[config.mk]
export PLATFORM = ihp-sg13g2
export DESIGN_NAME = display_timing_gen
export DESIGN_NICKNAME = d
export VERILOG_FILES = /design/src/rtl/display_timing_gen.sv
export SDC_FILE = /design/constraint.sdc
export NUM_CORES = 1
export LEC_CHECK = 0
export BUFFER_PORTS_ARGS = -buffer_cell sg13g2_buf_2
export CAP_MARGIN = 40
export CORE_ASPECT_RATIO = 2
export CORE_MARGIN = 20
export CORE_UTILIZATION = 45
export CTS_BUF_LIST = sg13g2_buf_16
export CTS_CLUSTER_SIZE = 6
export DETAILED_ROUTE_END_ITERATION = 12
export PLACE_DENSITY_LB_ADDON = 0.15
export SLEW_MARGIN = 20
export SYNTH_ARGS = -nofsm -noshare
export SYNTH_HDL_FRONTEND = slang
export SYNTH_SLANG_ARGS = --single-unit
export TNS_END_PERCENT = 5
[constraint.sdc]
create_clock -name clk -period 5.8 [get_ports clk]
set_clock_uncertainty 0.2 [all_clocks]
set_input_delay 0.29 -clock clk [delete_from_list [all_inputs] [get_ports clk]]
set_output_delay 0.29 -clock clk [all_outputs]
set_load 0.01 [all_outputs]
[src/rtl/display_timing_gen.sv]
// display_timing_gen: register-programmable raster timing generator.
//
// Geometry is written into staging registers over the CSDisplay/WAddr/WData
// bus. It is copied into the shadow registers only at a frame boundary, so a
// frame never mixes two geometries. Control writes (enable, sync polarities)
// take effect on the next edge.
//
// Ports
//   clk          pixel clock, rising edge
//   reset        asynchronous active-low reset
//   CSDisplay    write strobe, one write per high cycle
//   WAddr        0 = H cfg, 1 = V cfg, 2 = control, 3 = ignored
//   WData        H/V cfg: [CW-1:0] active, [2CW-1:CW] blank
//                control: [0] enable, [1] hsync pol, [2] vsync pol (1 = high)
//   HBOut/VBOut  horizontal / vertical blanking
//   AIPOut       active pixel index (0 outside the active pixels)
//   AILOut       active line index (0 in vertical blank)
//   de           data enable
//   hsync/vsync  sync pulses at programmed polarity
//   frame_start  one-cycle pulse at h = 0, v = 0
//   frame_cnt    completed frames, wrapping
//   cfg_err      sticky, set when a staged geometry with a zero field is rejected
//
// state   | meaning
// ST_IDLE | disabled; counters at 0, outputs idle
// ST_RUN  | enabled and scanning; commits at each frame end
module display_timing_gen #(
    parameter int CW      = 10,
    parameter int DW      = 32,
    parameter int HSYNC_W = 8,
    parameter int VSYNC_W = 2,
    parameter int FCW     = 16
) (
    input  logic          clk,
    input  logic          reset,
    input  logic          CSDisplay,
    input  logic [1:0]    WAddr,
    input  logic [DW-1:0] WData,
    output logic          HBOut,
    output logic          VBOut,
    output logic [CW-1:0] AIPOut,
    output logic [CW-1:0] AILOut,
    output logic          de,
    output logic          hsync,
    output logic          vsync,
    output logic          frame_start,
    output logic [FCW-1:0] frame_cnt,
    output logic          cfg_err
);
    // Counters are one bit wider than a field: active + blank can exceed 2^CW.
    localparam int XW = CW + 1;
    localparam logic [XW-1:0]   HSW   = XW'(HSYNC_W);
    localparam logic [XW-1:0]   VSW   = XW'(VSYNC_W);
    localparam logic [2*CW-1:0] H_RST = {CW'(160), CW'(640)};
    localparam logic [2*CW-1:0] V_RST = {CW'(45), CW'(480)};

    typedef enum logic {ST_IDLE = 1'b0, ST_RUN = 1'b1} state_t;

    state_t            state_q, state_d;
    logic [2*CW-1:0]   stage_h_q, stage_h_d, stage_v_q, stage_v_d;
    logic [2*CW-1:0]   shadow_h_q, shadow_h_d, shadow_v_q, shadow_v_d;
    logic [2:0]        ctrl_q, ctrl_d;
    logic [XW-1:0]     h_q, h_d, v_q, v_d;
    logic              hbo_q, hbo_d, vbo_q, vbo_d, de_q, de_d;
    logic              hsync_q, hsync_d, vsync_q, vsync_d, fs_q, fs_d, err_q, err_d;
    logic [CW-1:0]     aip_q, aip_d, ail_q, ail_d;
    logic [FCW-1:0]    fcnt_q, fcnt_d;

    logic              commit, stage_ok;
    logic [XW-1:0]     h_last, v_last;
    logic [XW-1:0]     ha, hbl, va, vbl, hsw, vsw;

    // Commit always takes the staging value from before any same-cycle write.
    assign stage_ok = (|stage_h_q[CW-1:0]) & (|stage_h_q[2*CW-1:CW]) &
                      (|stage_v_q[CW-1:0]) & (|stage_v_q[2*CW-1:CW]);
    assign h_last = {1'b0, shadow_h_q[CW-1:0]} + {1'b0, shadow_h_q[2*CW-1:CW]} - XW'(1);
    assign v_last = {1'b0, shadow_v_q[CW-1:0]} + {1'b0, shadow_v_q[2*CW-1:CW]} - XW'(1);

    generate
        if (DW > 2*CW) begin : g_unused
            logic unused_wdata;
            assign unused_wdata = ^WData[DW-1:2*CW];
        end
    endgenerate

    always_comb begin
        stage_h_d  = stage_h_q;
        stage_v_d  = stage_v_q;
        ctrl_d     = ctrl_q;
        shadow_h_d = shadow_h_q;
        shadow_v_d = shadow_v_q;
        err_d      = err_q;
        fcnt_d     = fcnt_q;
        state_d    = state_q;
        fs_d       = 1'b0;
        commit     = 1'b0;
        h_d        = '0;
        v_d        = '0;

        if (CSDisplay) begin
            case (WAddr)
                2'd0:    stage_h_d = WData[2*CW-1:0];
                2'd1:    stage_v_d = WData[2*CW-1:0];
                2'd2:    ctrl_d    = WData[2:0];
                default: ;
            endcase
        end

        if (!ctrl_d[0]) begin
            state_d = ST_IDLE;
        end else if (state_q == ST_IDLE) begin
            // First enabled cycle: load geometry and start a frame at (0,0).
            state_d = ST_RUN;
            commit  = 1'b1;
            fs_d    = 1'b1;
        end else if (h_q != h_last) begin
            h_d = h_q + XW'(1);
            v_d = v_q;
        end else if (v_q != v_last) begin
            v_d = v_q + XW'(1);
        end else begin
            commit = 1'b1;
            fs_d   = 1'b1;
            fcnt_d = fcnt_q + FCW'(1);
        end

        if (commit) begin
            if (stage_ok) begin
                shadow_h_d = stage_h_q;
                shadow_v_d = stage_v_q;
            end else begin
                err_d = 1'b1;
            end
        end
    end

    // Outputs are decoded from next-cycle position and geometry so that the
    // registered outputs line up with the registered counters.
    always_comb begin
        ha      = {1'b0, shadow_h_d[CW-1:0]};
        hbl     = {1'b0, shadow_h_d[2*CW-1:CW]};
        va      = {1'b0, shadow_v_d[CW-1:0]};
        vbl     = {1'b0, shadow_v_d[2*CW-1:CW]};
        hsw     = (HSW < hbl) ? HSW : hbl;
        vsw     = (VSW < vbl) ? VSW : vbl;
        hbo_d   = 1'b1;
        vbo_d   = 1'b1;
        aip_d   = '0;
        ail_d   = '0;
        de_d    = 1'b0;
        hsync_d = ~ctrl_d[1];
        vsync_d = ~ctrl_d[2];
        if (ctrl_d[0]) begin
            hbo_d   = (h_d >= ha);
            vbo_d   = (v_d >= va);
            aip_d   = hbo_d ? '0 : h_d[CW-1:0];
            ail_d   = vbo_d ? '0 : v_d[CW-1:0];
            de_d    = ~hbo_d & ~vbo_d;
            hsync_d = ((h_d >= ha) && (h_d < ha + hsw)) ? ctrl_d[1] : ~ctrl_d[1];
            vsync_d = ((v_d >= va) && (v_d < va + vsw)) ? ctrl_d[2] : ~ctrl_d[2];
        end
    end

    always_ff @(posedge clk or negedge reset) begin
        if (!reset) begin
            state_q    <= ST_IDLE;
            stage_h_q  <= H_RST;
            stage_v_q  <= V_RST;
            shadow_h_q <= H_RST;
            shadow_v_q <= V_RST;
            ctrl_q     <= '0;
            h_q        <= '0;
            v_q        <= '0;
            hbo_q      <= 1'b1;
            vbo_q      <= 1'b1;
            aip_q      <= '0;
            ail_q      <= '0;
            de_q       <= 1'b0;
            hsync_q    <= 1'b1;
            vsync_q    <= 1'b1;
            fs_q       <= 1'b0;
            fcnt_q     <= '0;
            err_q      <= 1'b0;
        end else begin
            state_q    <= state_d;
            stage_h_q  <= stage_h_d;
            stage_v_q  <= stage_v_d;
            shadow_h_q <= shadow_h_d;
            shadow_v_q <= shadow_v_d;
            ctrl_q     <= ctrl_d;
            h_q        <= h_d;
            v_q        <= v_d;
            hbo_q      <= hbo_d;
            vbo_q      <= vbo_d;
            aip_q      <= aip_d;
            ail_q      <= ail_d;
            de_q       <= de_d;
            hsync_q    <= hsync_d;
            vsync_q    <= vsync_d;
            fs_q       <= fs_d;
            fcnt_q     <= fcnt_d;
            err_q      <= err_d;
        end
    end

    assign HBOut       = hbo_q;
    assign VBOut       = vbo_q;
    assign AIPOut      = aip_q;
    assign AILOut      = ail_q;
    assign de          = de_q;
    assign hsync       = hsync_q;
    assign vsync       = vsync_q;
    assign frame_start = fs_q;
    assign frame_cnt   = fcnt_q;
    assign cfg_err     = err_q;

endmodule

# Yosys cells after proc, flatten, opt, wreduce, memory -nomap -nowiden
# Index checks and enable logic that the tools add are counted.
# op_classes
n_eq_ne	4
n_mux	31
add_sub_neg	9
order_cmp	6
n_shift	0
n_div	0
n_bitwise	11
n_reduce_logical	11
n_mul	0
# ops
op	count
two-way mux 20 bit	4
two-way mux 11 bit	7
two-way mux 10 bit	6
adder 10 x 10 -> 11 bit	4
OR reduction 10 bit	4
adder 11 x 1 -> 11 bit, second input constant	2
greater-or-equal comparator 11 x 10 -> 1 bit	2
< comparator 11 bit	2
inequality test 11 bit	2
subtractor 11 x 1 -> 11 bit, second input constant	2
adder 16 x 1 -> 16 bit, second input constant	1
two-way mux 1 bit	12
< comparator 2 x 10 -> 1 bit, first input constant	1
< comparator 4 x 10 -> 1 bit, first input constant	1
inverter 1 bit	7
two-way mux 3 bit	2
AND reduction 2 bit	3
AND 1 bit	4
AND reduction 4 bit	1
== test 2 x 1 -> 1 bit, second input constant	1
== test 2 bit, second input constant	1
logical AND 1 bit	2
zero test 2 bit	1
# totals
out_inout_bits	43
mem_bits_ro	0
latchBits	0
reg_bits	149
in_bits	37
elab_cells	90
ram_bits	0
mem_count	0

# Logic depth before layout (Yosys ltp)
# Gate-level depths: netlist (run 1).
# depth
depth_word	15
depth_mapped	25
ltp_nobuf	20

# Least setup slack after synthesis (run 1)
# OpenSTA, ideal clock, no wires.
# synth_timing
kind	register to register
from	register shadow_h_q[3]
to	register hsync_q, in the netlist hsync
stages_incl_launch_ff	26
t_required_ps	5473
setup_time_ps	127
t_arrival_ps	3015
n_path_buf	7
path_slack_ps	2458
synth_period_minus_slack_ps	3342
path_cell_list	dfrbpq_1 -> buf_16 -> or2_1 -> buf_4 -> mux2_1 -> o21ai_1 -> nand3_1 -> buf_4 -> a221oi_1 -> nand4_1 -> nor3_2 -> and4_1 -> buf_2 -> a21o_1 -> buf_8 -> buf_8 -> mux2_1 -> a221oi_1 -> buf_2 -> nand3_1 -> xor2_1 -> o21ai_1 -> nor4_1 -> o21ai_1 -> nand4_1 -> xor2_1
# synth_via
elab_chain_len	14
word_cells_on_any_way	19
cone_classes	add/sub (3); order compare (3); eq/ne (1); mux (11); reduce/logical (1)
# synth_rtl
item	line_no	source
from (decl)	61	logic [2*CW-1:0] shadow_h_q, shadow_h_d, shadow_v_q, shadow_v_d;
from (signal assigned)	188	shadow_h_q <= shadow_h_d;
adder 10 x 10 -> 11 bit	76	assign h_last = {1'b0, shadow_h_q[CW-1:0]} + {1'b0, shadow_h_q[2*CW-1:CW]} - XW'(1);
subtractor 11 x 1 -> 11 bit	76	
inequality test 11 bit	116	end else if (h_q != h_last) begin
two-way mux 1 bit	116	
two-way mux 1 bit	111	end else if (state_q == ST_IDLE) begin
two-way mux 1 bit	109	if (!ctrl_d[0]) begin
two-way mux 20 bit	127	if (commit) begin
< comparator 4 x 10 -> 1 bit	144	hsw = (HSW < hbl) ? HSW : hbl;
two-way mux 10 bit	144	
adder 10 x 10 -> 11 bit	159	hsync_d = ((h_d >= ha) && (h_d < ha + hsw)) ? ctrl_d[1] : ~ctrl_d[1];
< comparator 11 bit	159	
logical AND 1 bit *	159	
two-way mux 1 bit *	159	
two-way mux 1 bit *	153	if (ctrl_d[0]) begin
to (signal assigned)	198	hsync_q <= hsync_d;
to (decl)	65	logic hsync_q, hsync_d, vsync_q, vsync_d, fs_q, fs_d, err_q, err_d;
# Every way passes the cells marked *; elsewhere a longest branch is shown, timed or not.
# A chain may end at the register's enable or synchronous reset.

# Worst setup path in the final report (run 1)
# layout_timing
from	register shadow_v_q[2]
to	register vsync_q, in the netlist vsync
# layout_via
elab_chain_len	15
word_cells_on_any_way	21
cone_classes	add/sub (3); order compare (3); eq/ne (1); mux (13); reduce/logical (1)
# layout_rtl
item	line_no	source
from (decl)	61	
from (signal assigned)	189	shadow_v_q <= shadow_v_d;
adder 10 x 10 -> 11 bit	77	assign v_last = {1'b0, shadow_v_q[CW-1:0]} + {1'b0, shadow_v_q[2*CW-1:CW]} - XW'(1);
subtractor 11 x 1 -> 11 bit	77	
inequality test 11 bit	119	end else if (v_q != v_last) begin
two-way mux 1 bit	119	
two-way mux 1 bit	116	
two-way mux 1 bit	111	
two-way mux 1 bit	109	
two-way mux 20 bit	127	
< comparator 2 x 10 -> 1 bit	145	vsw = (VSW < vbl) ? VSW : vbl;
two-way mux 10 bit	145	
adder 10 x 10 -> 11 bit	160	vsync_d = ((v_d >= va) && (v_d < va + vsw)) ? ctrl_d[2] : ~ctrl_d[2];
< comparator 11 bit	160	
logical AND 1 bit *	160	
two-way mux 1 bit *	160	
two-way mux 1 bit *	153	
to (signal assigned)	199	vsync_q <= vsync_d;
to (decl)	65	
# Marked as above.

==> metrics.md, run 1 <==
| Metric | Value |
|---|---|
| Status | complete, but fails checks |
| Failing checks | fanout limit |
| Synth unique cells | 38 |
| Worst endpoint required time | 5.78 ns |
| Maximum fanout along the worst path | 8 |
| Synthesis-to-layout area growth | 14.8% |
| Switching portion of total power | 31.8% |
| CTS Sinks | 148 |
| Count of max-cap constraint violations | 0 |
| Largest incremental delay on the critical path | 0.28 ns |
| Detailed Place HPWL | 36,800 um |
| Die area | 60,600 um2 |
| DIE WIDTH | 184 um |
| Reg2Reg Setup Slack | 1.11 ns |
| Most common cell after layout, fill and taps aside | dfrbpq_1 |
| Worst Tran Pin Value | 0.615 ns |
| Buffers from clock root to sink, at most | 3 |
| Vias in the first global route | 9,135 |
| Max-fanout violation count | 1 |
| Metal4 usage | 1.60% |
| Most congested layer reported by global routing | Metal2 |
| Filler Cell Count | 2,348 |
| NumNets Final | 1,410 |
| Clock transition at path regs | 0.02 ns |
| Number of antenna diodes | 0 |
| Hold Buf Count CTS | 21 |
| Share of the clock period used by the worst path after layout | 80.9% |
| Summed area of non-filler cells in the final layout | 21,500 um2 |
| Reported net switching power | 1.67 mW |
| Length of the first detailed-routing pass in iterations | 5 |
| Net count after synthesis | 1,302 |
| Design internal power | 3.59 mW |
| Most frequent CP cell | o21ai_1 |
| Seq pwr share | 34.5% |
| Sort of element at the end of the critical path | register |
| Number of pins with negative max-slew slack in the final report | 0 |
| Resized Gates After CTS | 0 |
| Final core area utilization | 52.8% |
| Library cell contributing the largest single delay on the critical path | mux2_1 |
| Post-synthesis area per instance | 14.8 um2 |
| Count of unresolved DRC violations after routing | 0 |
| Global Route Metal3 Usage | 10.5% |
| Port Buffer Count | 67 |
| All-layer global routing usage | 10.2% |
| Number of buffers added for setup after CTS | 0 |
| H-tree level count | 5 |
| Count of synthesis-stage warnings from yosys | 1 |
| Clock root cell | buf_16 |
| Sum Neg Setup Slack | 0 ns |
| Min-delay worst type | reg -> reg |
| Remaining global-route overflow | 0 |
| Fraction of Metal2 tracks used by global routing | 31.4% |
| Peak supply drop | 6.02 mV |
| Max Fclk | 213 MHz |
| Vias per cell | 7.19 |
| Worst Path Arrival | 4.68 ns |
| Worst-Skew Late Latency | 0.30 ns |
| Wire length of the first global-routing pass | 67,900 um |
| Starting density of the core | 46.0% |
| Setup repair after global routing missed its margin | false |
| Tap cell instance count | 0 |
| Hold violation total from the final report | 0 |
| Number of top-level pins | 80 |
| Placed instance area | 18,900 um2 |
| Post-Synthesis Cell Area | 18,800 um2 |
| Die Y | 329 um |
| Hold slack | 0.0746 ns |
| Endpoints failing setup | 0 |
| Combinational fraction of design power | 33.7% |
| Kind of critical path | reg -> reg |
| Placement row count | 75 |
| Worst relative slew slack | 75.5% |
| CP cell instances | buf_1, xnor2_1, o21ai_1, a221oi_1, o21ai_1, nand3_1, mux2_1, a221oi_1, and3_1, a21o_1, buf_1, buf_1, buf_1, mux2_1, nor3_2, o21ai_1, a221oi_1, o21ai_1, and2_1, a221oi_1, o21ai_1, xnor2_1 |
| Vias post-DR | 9,949 |
| Flip-flop cell with the highest count after synthesis | dfrbpq_1 |
| Clk network pwr share | 31.8% |
| TritonCTS clock tree | built |
| Leakage power figure | 1330 nW |
| Post-detailed-route count of antenna-violating nets | 0 |
| Fraction of final layout cells sized beyond drive strength 1 | 9.26% |
| Antenna violations before repair | 0 |
| CTS buffer count | 49 |
| Largest net degree at the start of global routing | 17 |
| Sequential fraction of the synthesis area | 38.6% |
| Core Footprint | 40,800 um2 |
| Cells after synthesis | 1,265 |
| Routed wire length per instance | 33.0 um |
| Final Critical Period | 4.69 ns |
| Number of DRC violations after detailed-routing iteration 0 | 863 |
| Power density normalized to cell area | 244 nW/um2 |
| Gpl congestion | 0.507 |
| FF+latch count, synth | 148 |
| Final wirelength | 45,700 um |
| Highest-count cells in the layout ignoring fill and taps | dfrbpq_1, nand2_1, o21ai_1 |
| Kind of launch point of the worst setup path | register |
[per-stage QoR]
step / setup slack, ns / std cells / power [mW]
final: 1.11 / 1383 / 5.26
after CTS: 1.10 / 1383 / 5.25
after global placement: 1.19 / 1301 / 3.54
after floorplan: 2.46 / 1265 / 3.18
after global routing: 0.713 / 1383 / 5.52
after detailed placement: 1.12 / 1301 / 3.56
[final timing paths]
check | from | to | cells past startpoint
min reg2reg | frame_cnt[15]$_DFFE_PN0P_ | frame_cnt[15]$_DFFE_PN0P_ | 1
max in group asynchronous | reset | frame_cnt[13]$_DFFE_PN0P_ | 6
max reg2reg | shadow_v_q[2]$_DFF_PN0_ | vsync$_DFF_PN1_ | 22
min in group asynchronous | reset | stage_h_q[3]$_DFFE_PN0P_ | 2
min | frame_cnt[15]$_DFFE_PN0P_ | frame_cnt[15]$_DFFE_PN0P_ | 1
max | shadow_v_q[2]$_DFF_PN0_ | vsync$_DFF_PN1_ | 22
[final cells by class]
| type | count | area, um2 | share of cell area (%) |
|---|---|---|---|
| clock buffers | 49 | 2220 | 10.3 |
| clock inverters | 12 | 65.3 | 0.303 |
| flip-flops and latches | 148 | 7250 | 33.6 |
| repair buffers | 157 | 1450 | 6.74 |
| inverters | 86 | 470 | 2.18 |
| multi-input cells | 931 | 10100 | 46.8 |
[logic make-up after synthesis]
| group | share of synthesized area [%] |
|---|---|
| DFF | 38.6 |
| AOI/OAI and AO/OA | 13.6 |
| and+or+nand+nor | 25.3 |
| xor gates and xnor gates | 6.88 |
| muxes | 8.03 |
| buffers and inverters | 7.60 |
[flip-flops by register name, indices dropped and copies added (netlist names), 3 cells and up]
name,count
shadow_v_q,20
ctrl_q,3
v_q,11
h_q,11
AILOut,10
frame_cnt,16
AIPOut,10
stage_v_q,20
stage_h_q,20
shadow_h_q,20
[Yosys cell counts, types with 8 or more instances]
cell type | count | area, um2
nand4_1 | 34 | 370
nor3_1 | 29 | 263
buf_2 | 29 | 263
buf_1 | 57 | 414
inv_1 | 85 | 463
xnor2_1 | 67 | 973
or2_1 | 26 | 236
and4_1 | 18 | 261
nor4_1 | 20 | 218
a221oi_1 | 32 | 464
nor2b_1 | 20 | 181
a22oi_1 | 23 | 250
a21oi_1 | 53 | 481
buf_4 | 8 | 116
and3_1 | 9 | 114
and2_1 | 38 | 345
nand2_1 | 113 | 820
xor2_1 | 22 | 319
nand3b_1 | 9 | 114
or4_1 | 14 | 203
dfrbpq_1 | 148 | 7250
o21ai_1 | 108 | 980
nand2b_1 | 20 | 181
or3_1 | 15 | 191
a21o_1 | 25 | 318
nor2_1 | 84 | 610
nand3_1 | 58 | 526
mux2_1 | 83 | 1510
[power groups by stage]
| stage | Clock, mW | Combinational (mW) | Sequential, mW |
|---|---|---|---|
| floorplan | 0 | 1.48 | 1.70 |
| global placement | 0 | 1.71 | 1.82 |
| detailed placement | 0 | 1.73 | 1.83 |
| CTS | 1.68 | 1.75 | 1.82 |
| global route | 1.73 | 1.95 | 1.84 |
| finish | 1.67 | 1.77 | 1.82 |
[metal layers]
layer	up-vias	share of wire (%)	wire length, um
Metal3	579	30	13700
Metal5	-	0.026	12
Metal2	4612	58	26600
Metal1	4753	-	-
Metal4	5	12	5370
[worst max-delay path: cells and delay by family (launching register included)]
kind            cells  cell delay (ns)
xor+xnor            2             0.28
buf+inv             4             0.90
flops               1             0.27
compound gates     10             1.77
mux                 2             0.47
simple gates        4             0.66
Note: power is estimated with default switching activity, not from simulation.
==> inputs of run 2 (changes only) <==
--- a/config.mk
+++ b/config.mk
@@ -5,6 +5,7 @@
 export SDC_FILE = /design/constraint.sdc
 export NUM_CORES = 1
 export LEC_CHECK = 0
+export ABC_AREA = 1
 export BUFFER_PORTS_ARGS = -buffer_cell sg13g2_buf_2
 export CAP_MARGIN = 40
 export CORE_ASPECT_RATIO = 2
==> constraint.sdc (replaced) <==
create_clock -name clk -period 4.9 [get_ports clk]
set_clock_uncertainty 0.2 [all_clocks]
set_input_delay 0.245 -clock clk [delete_from_list [all_inputs] [get_ports clk]]
set_output_delay 0.245 -clock clk [all_outputs]
set_load 0.01 [all_outputs]
==> metrics.md, run 2 <==
| Metric | Value |
|---|---|
| Summed area of non-filler cells in the final layout | 18,700 um2 (-13%) |
| Antenna violations before repair | 0 (unchanged) |
| Port Buffer Count | 67 (unchanged) |
| Worst slack after detailed placement | 0.409 ns (-0.709 ns) |
| Count of max-cap constraint violations | 0 (unchanged) |
| Placement row count | 68 (-9.3%) |
| Min-delay worst type | reg -> reg |
| Number of top-level pins | 80 (unchanged) |
| Core Footprint | 33,300 um2 (-18%) |
| Dominant cells by area after synthesis | dfrbpq_1, nand2_1, xnor2_1, nor2_1, inv_1 |
| Post-Synthesis Cell Area | 15,200 um2 (-19%) |
| Buffers from clock root to sink, at most | 3 (unchanged) |
| Max-fanout violation count | 1 (unchanged) |
| Worst Tran Pin Value | 0.360 ns (-0.255 ns) |
| Kind of launch point of the worst setup path | register |
| Count of unresolved DRC violations after routing | 0 (unchanged) |
| Clock transition at path regs | 0.02 ns (about the same) |
| Status | complete, but fails checks |
| Net count after synthesis | 1,107 (-15%) |
| Worst relative slew slack | 85.7% (+10 points) |
| Endpoints failing setup | 0 (unchanged) |
| Largest net degree at the start of global routing | 17 (unchanged) |
| Flip-flop cell with the highest count after synthesis | dfrbpq_1 |
| Sort of element at the end of the critical path | register |
| Gpl congestion | 0.486 (-4.0%) |
| Post-synthesis area per instance | 14.2 um2 (-4.0%) |
| Kind of critical path | reg -> reg |
| Power density normalized to cell area | 287 nW/um2 (+18%) |
| Final core area utilization | 56.0% (+3.2 points) |
| Length of routed Metal3 wiring | 9790 um (-28%) |
| DIE WIDTH | 170 um (-7.7%) |
| TritonCTS clock tree | built |
| Worst Path Arrival | 4.46 ns (-0.22 ns) |
| Number of pins with negative max-slew slack in the final report | 0 (unchanged) |
| Synthesis-to-layout area growth | 22.4% |
| Vias post-DR | 7,117 (-28%) |
| Hold violation total from the final report | 0 (unchanged) |
| Sequential fraction of the synthesis area | 47.6% (+8.9 points) |
| Wl on Metal2 | 19,500 um (-27%) |
| Sum Neg Setup Slack | 0 ns (unchanged) |
| End point of the worst hold path | frame_cnt[15]$_DFFE_PN0P_ |
| Hold slack | 0.0801 ns (+0.00549 ns) |
| Highest-count cells in the layout ignoring fill and taps | nand2_1, inv_1, dfrbpq_1 |
| Post-detailed-route count of antenna-violating nets | 0 (unchanged) |
| Startpoint of the most critical register-to-register path | shadow_v_q[11]$_DFF_PN0_ |
| Vias in the first global route | 6,809 (-25%) |
| Clock root cell | buf_16 |
| Final Critical Period | 4.49 ns (-0.205 ns) |
| Filler Cell Count | 1,935 (-18%) |
| Synth cell count leaders | nand2_1, dfrbpq_1, inv_1, nor2_1, xnor2_1 |
| Starting density of the core | 45.8% (-0.21 points) |
| Routed wire length per instance | 24.4 um (-26%) |
| Detailed Place HPWL | 24,500 um (-34%) |
| Remaining global-route overflow | 0 (unchanged) |
| Die area | 51,100 um2 (-16%) |
| Worst-Skew Late Latency | 0.29 ns (about the same) |
| Count of synthesis-stage warnings from yosys | 1 (unchanged) |
| Fraction of final layout cells sized beyond drive strength 1 | 13.4% (+4.2 points) |
| Tap cell instance count | 0 (unchanged) |
| Final wirelength | 30,600 um (-33%) |
| Synth unique cells | 31 (-18%) |
| Die Y | 300 um (-8.7%) |
| Wire length on Metal4 | 1270 um (-76%) |
| CTS Sinks | 148 (unchanged) |
| Hold Path Cell Cnt | 1 (unchanged) |
| Number of antenna diodes | 0 (unchanged) |
| Most area-hungry cell type in the Yosys netlist | dfrbpq_1 |
| Reg2reg end | hsync$_DFF_PN1_ |
| Share of the clock period used by the worst path after layout | 91.6% (+11 points) |
| Worst setup margin | 0.411 ns (-0.695 ns) |
| Library cell contributing the largest single delay on the critical path | nand3_1 |
| Cells after synthesis | 1,070 (-15%) |
| Critical hold path startpoint | frame_cnt[15]$_DFFE_PN0P_ |
| FF+latch count, synth | 148 (unchanged) |
| Length of the first detailed-routing pass in iterations | 5 (unchanged) |
| Max Fclk | 223 MHz (+4.6%) |
| Number of DRC violations after detailed-routing iteration 0 | 336 (-61%) |
| Most repeated cell in the gate-level netlist after synthesis | nand2_1 |
| All-layer global routing usage | 8.29% (-1.9 points) |
| Leakage power figure | 1030 nW (-23%) |
| Peak supply drop | 4.72 mV (-22%) |
| Maximum fanout along the worst path | 8 (unchanged) |
| H-tree level count | 5 (unchanged) |
| Setup repair after global routing missed its margin | true |
| Vias per cell | 5.69 (-21%) |
| Fraction of post-synthesis cell area in the top cell type by area | 47.6% (+8.9 points) |
| Placed instance area | 15,900 um2 (-16%) |
| Largest incremental delay on the critical path | 0.21 ns (-0.07 ns) |
| Wire length of the first global-routing pass | 46,900 um (-31%) |
| Logic depth of the worst register-to-register path | 44 (+100%) |
| Reg2Reg Setup Slack | 0.41 ns (-0.70 ns) |
| Most frequent CP cell | nand2_2 |
| Most common cell after layout, fill and taps aside | nand2_1 |
| NumNets Final | 1,278 (-9.4%) |
| Failing checks | fanout limit |
| Worst endpoint required time | 4.87 ns (-0.91 ns) |
| CTS buffer count | 49 (unchanged) |
## run 2: final cells by class
type,count,area (um2),share of cell area (%)
Multi-Input combinational cell,740,6840,36.7
Inverter,150,822,4.41
Sequential cell,148,7250,38.9
Clock inverter,12,65.3,0.350
Timing Repair Buffer,152,1450,7.79
Clock buffer,49,2220,11.9
## run 2: what timing repair did
action / 4_1_cts / 5_1_grt
resized for setup: 0 / 0
setup buffers: 0 / 2
endpoints found under the setup margin: 0 / 2
hold buffers: 25 / 0
hold endpoints to repair: 43 / 0
## run 2: cell families after synthesis
kind of cell / count (synthesis) / synth area share (%)
DFF: 148 / 47.6
and+or+nand+nor: 539 / 29.2
muxes: 4 / 0.476
xor gates and xnor gates: 89 / 8.48
buffers and inverters: 182 / 7.56
AOI/OAI and AO/OA: 108 / 6.72
## run 2: routing by layer
metal	GRT usage, %	share of wire, %
Metal5	0	0
Metal3	9.29	32
Metal2	25.8	64
Metal4	0	4.2
## run 2: worst max-delay path, delay by kind of cell, from the launching register on
kind,cells,cell delay (ns)
buffers and inverters,2,0.33
xor gates and xnor gates,4,0.56
AOI/OAI and AO/OA,2,0.28
and+or+nand+nor,36,2.82
DFF,1,0.20
## run 2: through the flow
stage	cells	total power, mW
after floorplan	1070	3.10
after global placement	1163	3.35
after CTS	1249	5.37
after global routing	1251	5.60
after detailed placement	1163	3.38
final	1251	5.35
## run 2: how the worst max path moves through the flow
stage                             startpoint         endpoint  slack (ns)  cells past startpoint
floorplan            shadow_h_q[1]$_DFF_PN0_  hsync$_DFF_PN1_        1.42                     42
global placement    shadow_v_q[11]$_DFF_PN0_  hsync$_DFF_PN1_        0.47                     44
detailed placement   shadow_h_q[1]$_DFF_PN0_  vsync$_DFF_PN1_        0.41                     35
CTS                  shadow_h_q[1]$_DFF_PN0_  vsync$_DFF_PN1_        0.40                     35
global route        shadow_v_q[11]$_DFF_PN0_  hsync$_DFF_PN1_       -0.07                     44
finish              shadow_v_q[11]$_DFF_PN0_  hsync$_DFF_PN1_        0.41                     44
## run 2: power breakdown
part / switching (mW) / internal (mW)
Sequential: 0.115 / 1.91
Clock: 0.513 / 1.45
Combinational: 0.778 / 0.584
Total: 1.41 / 3.95
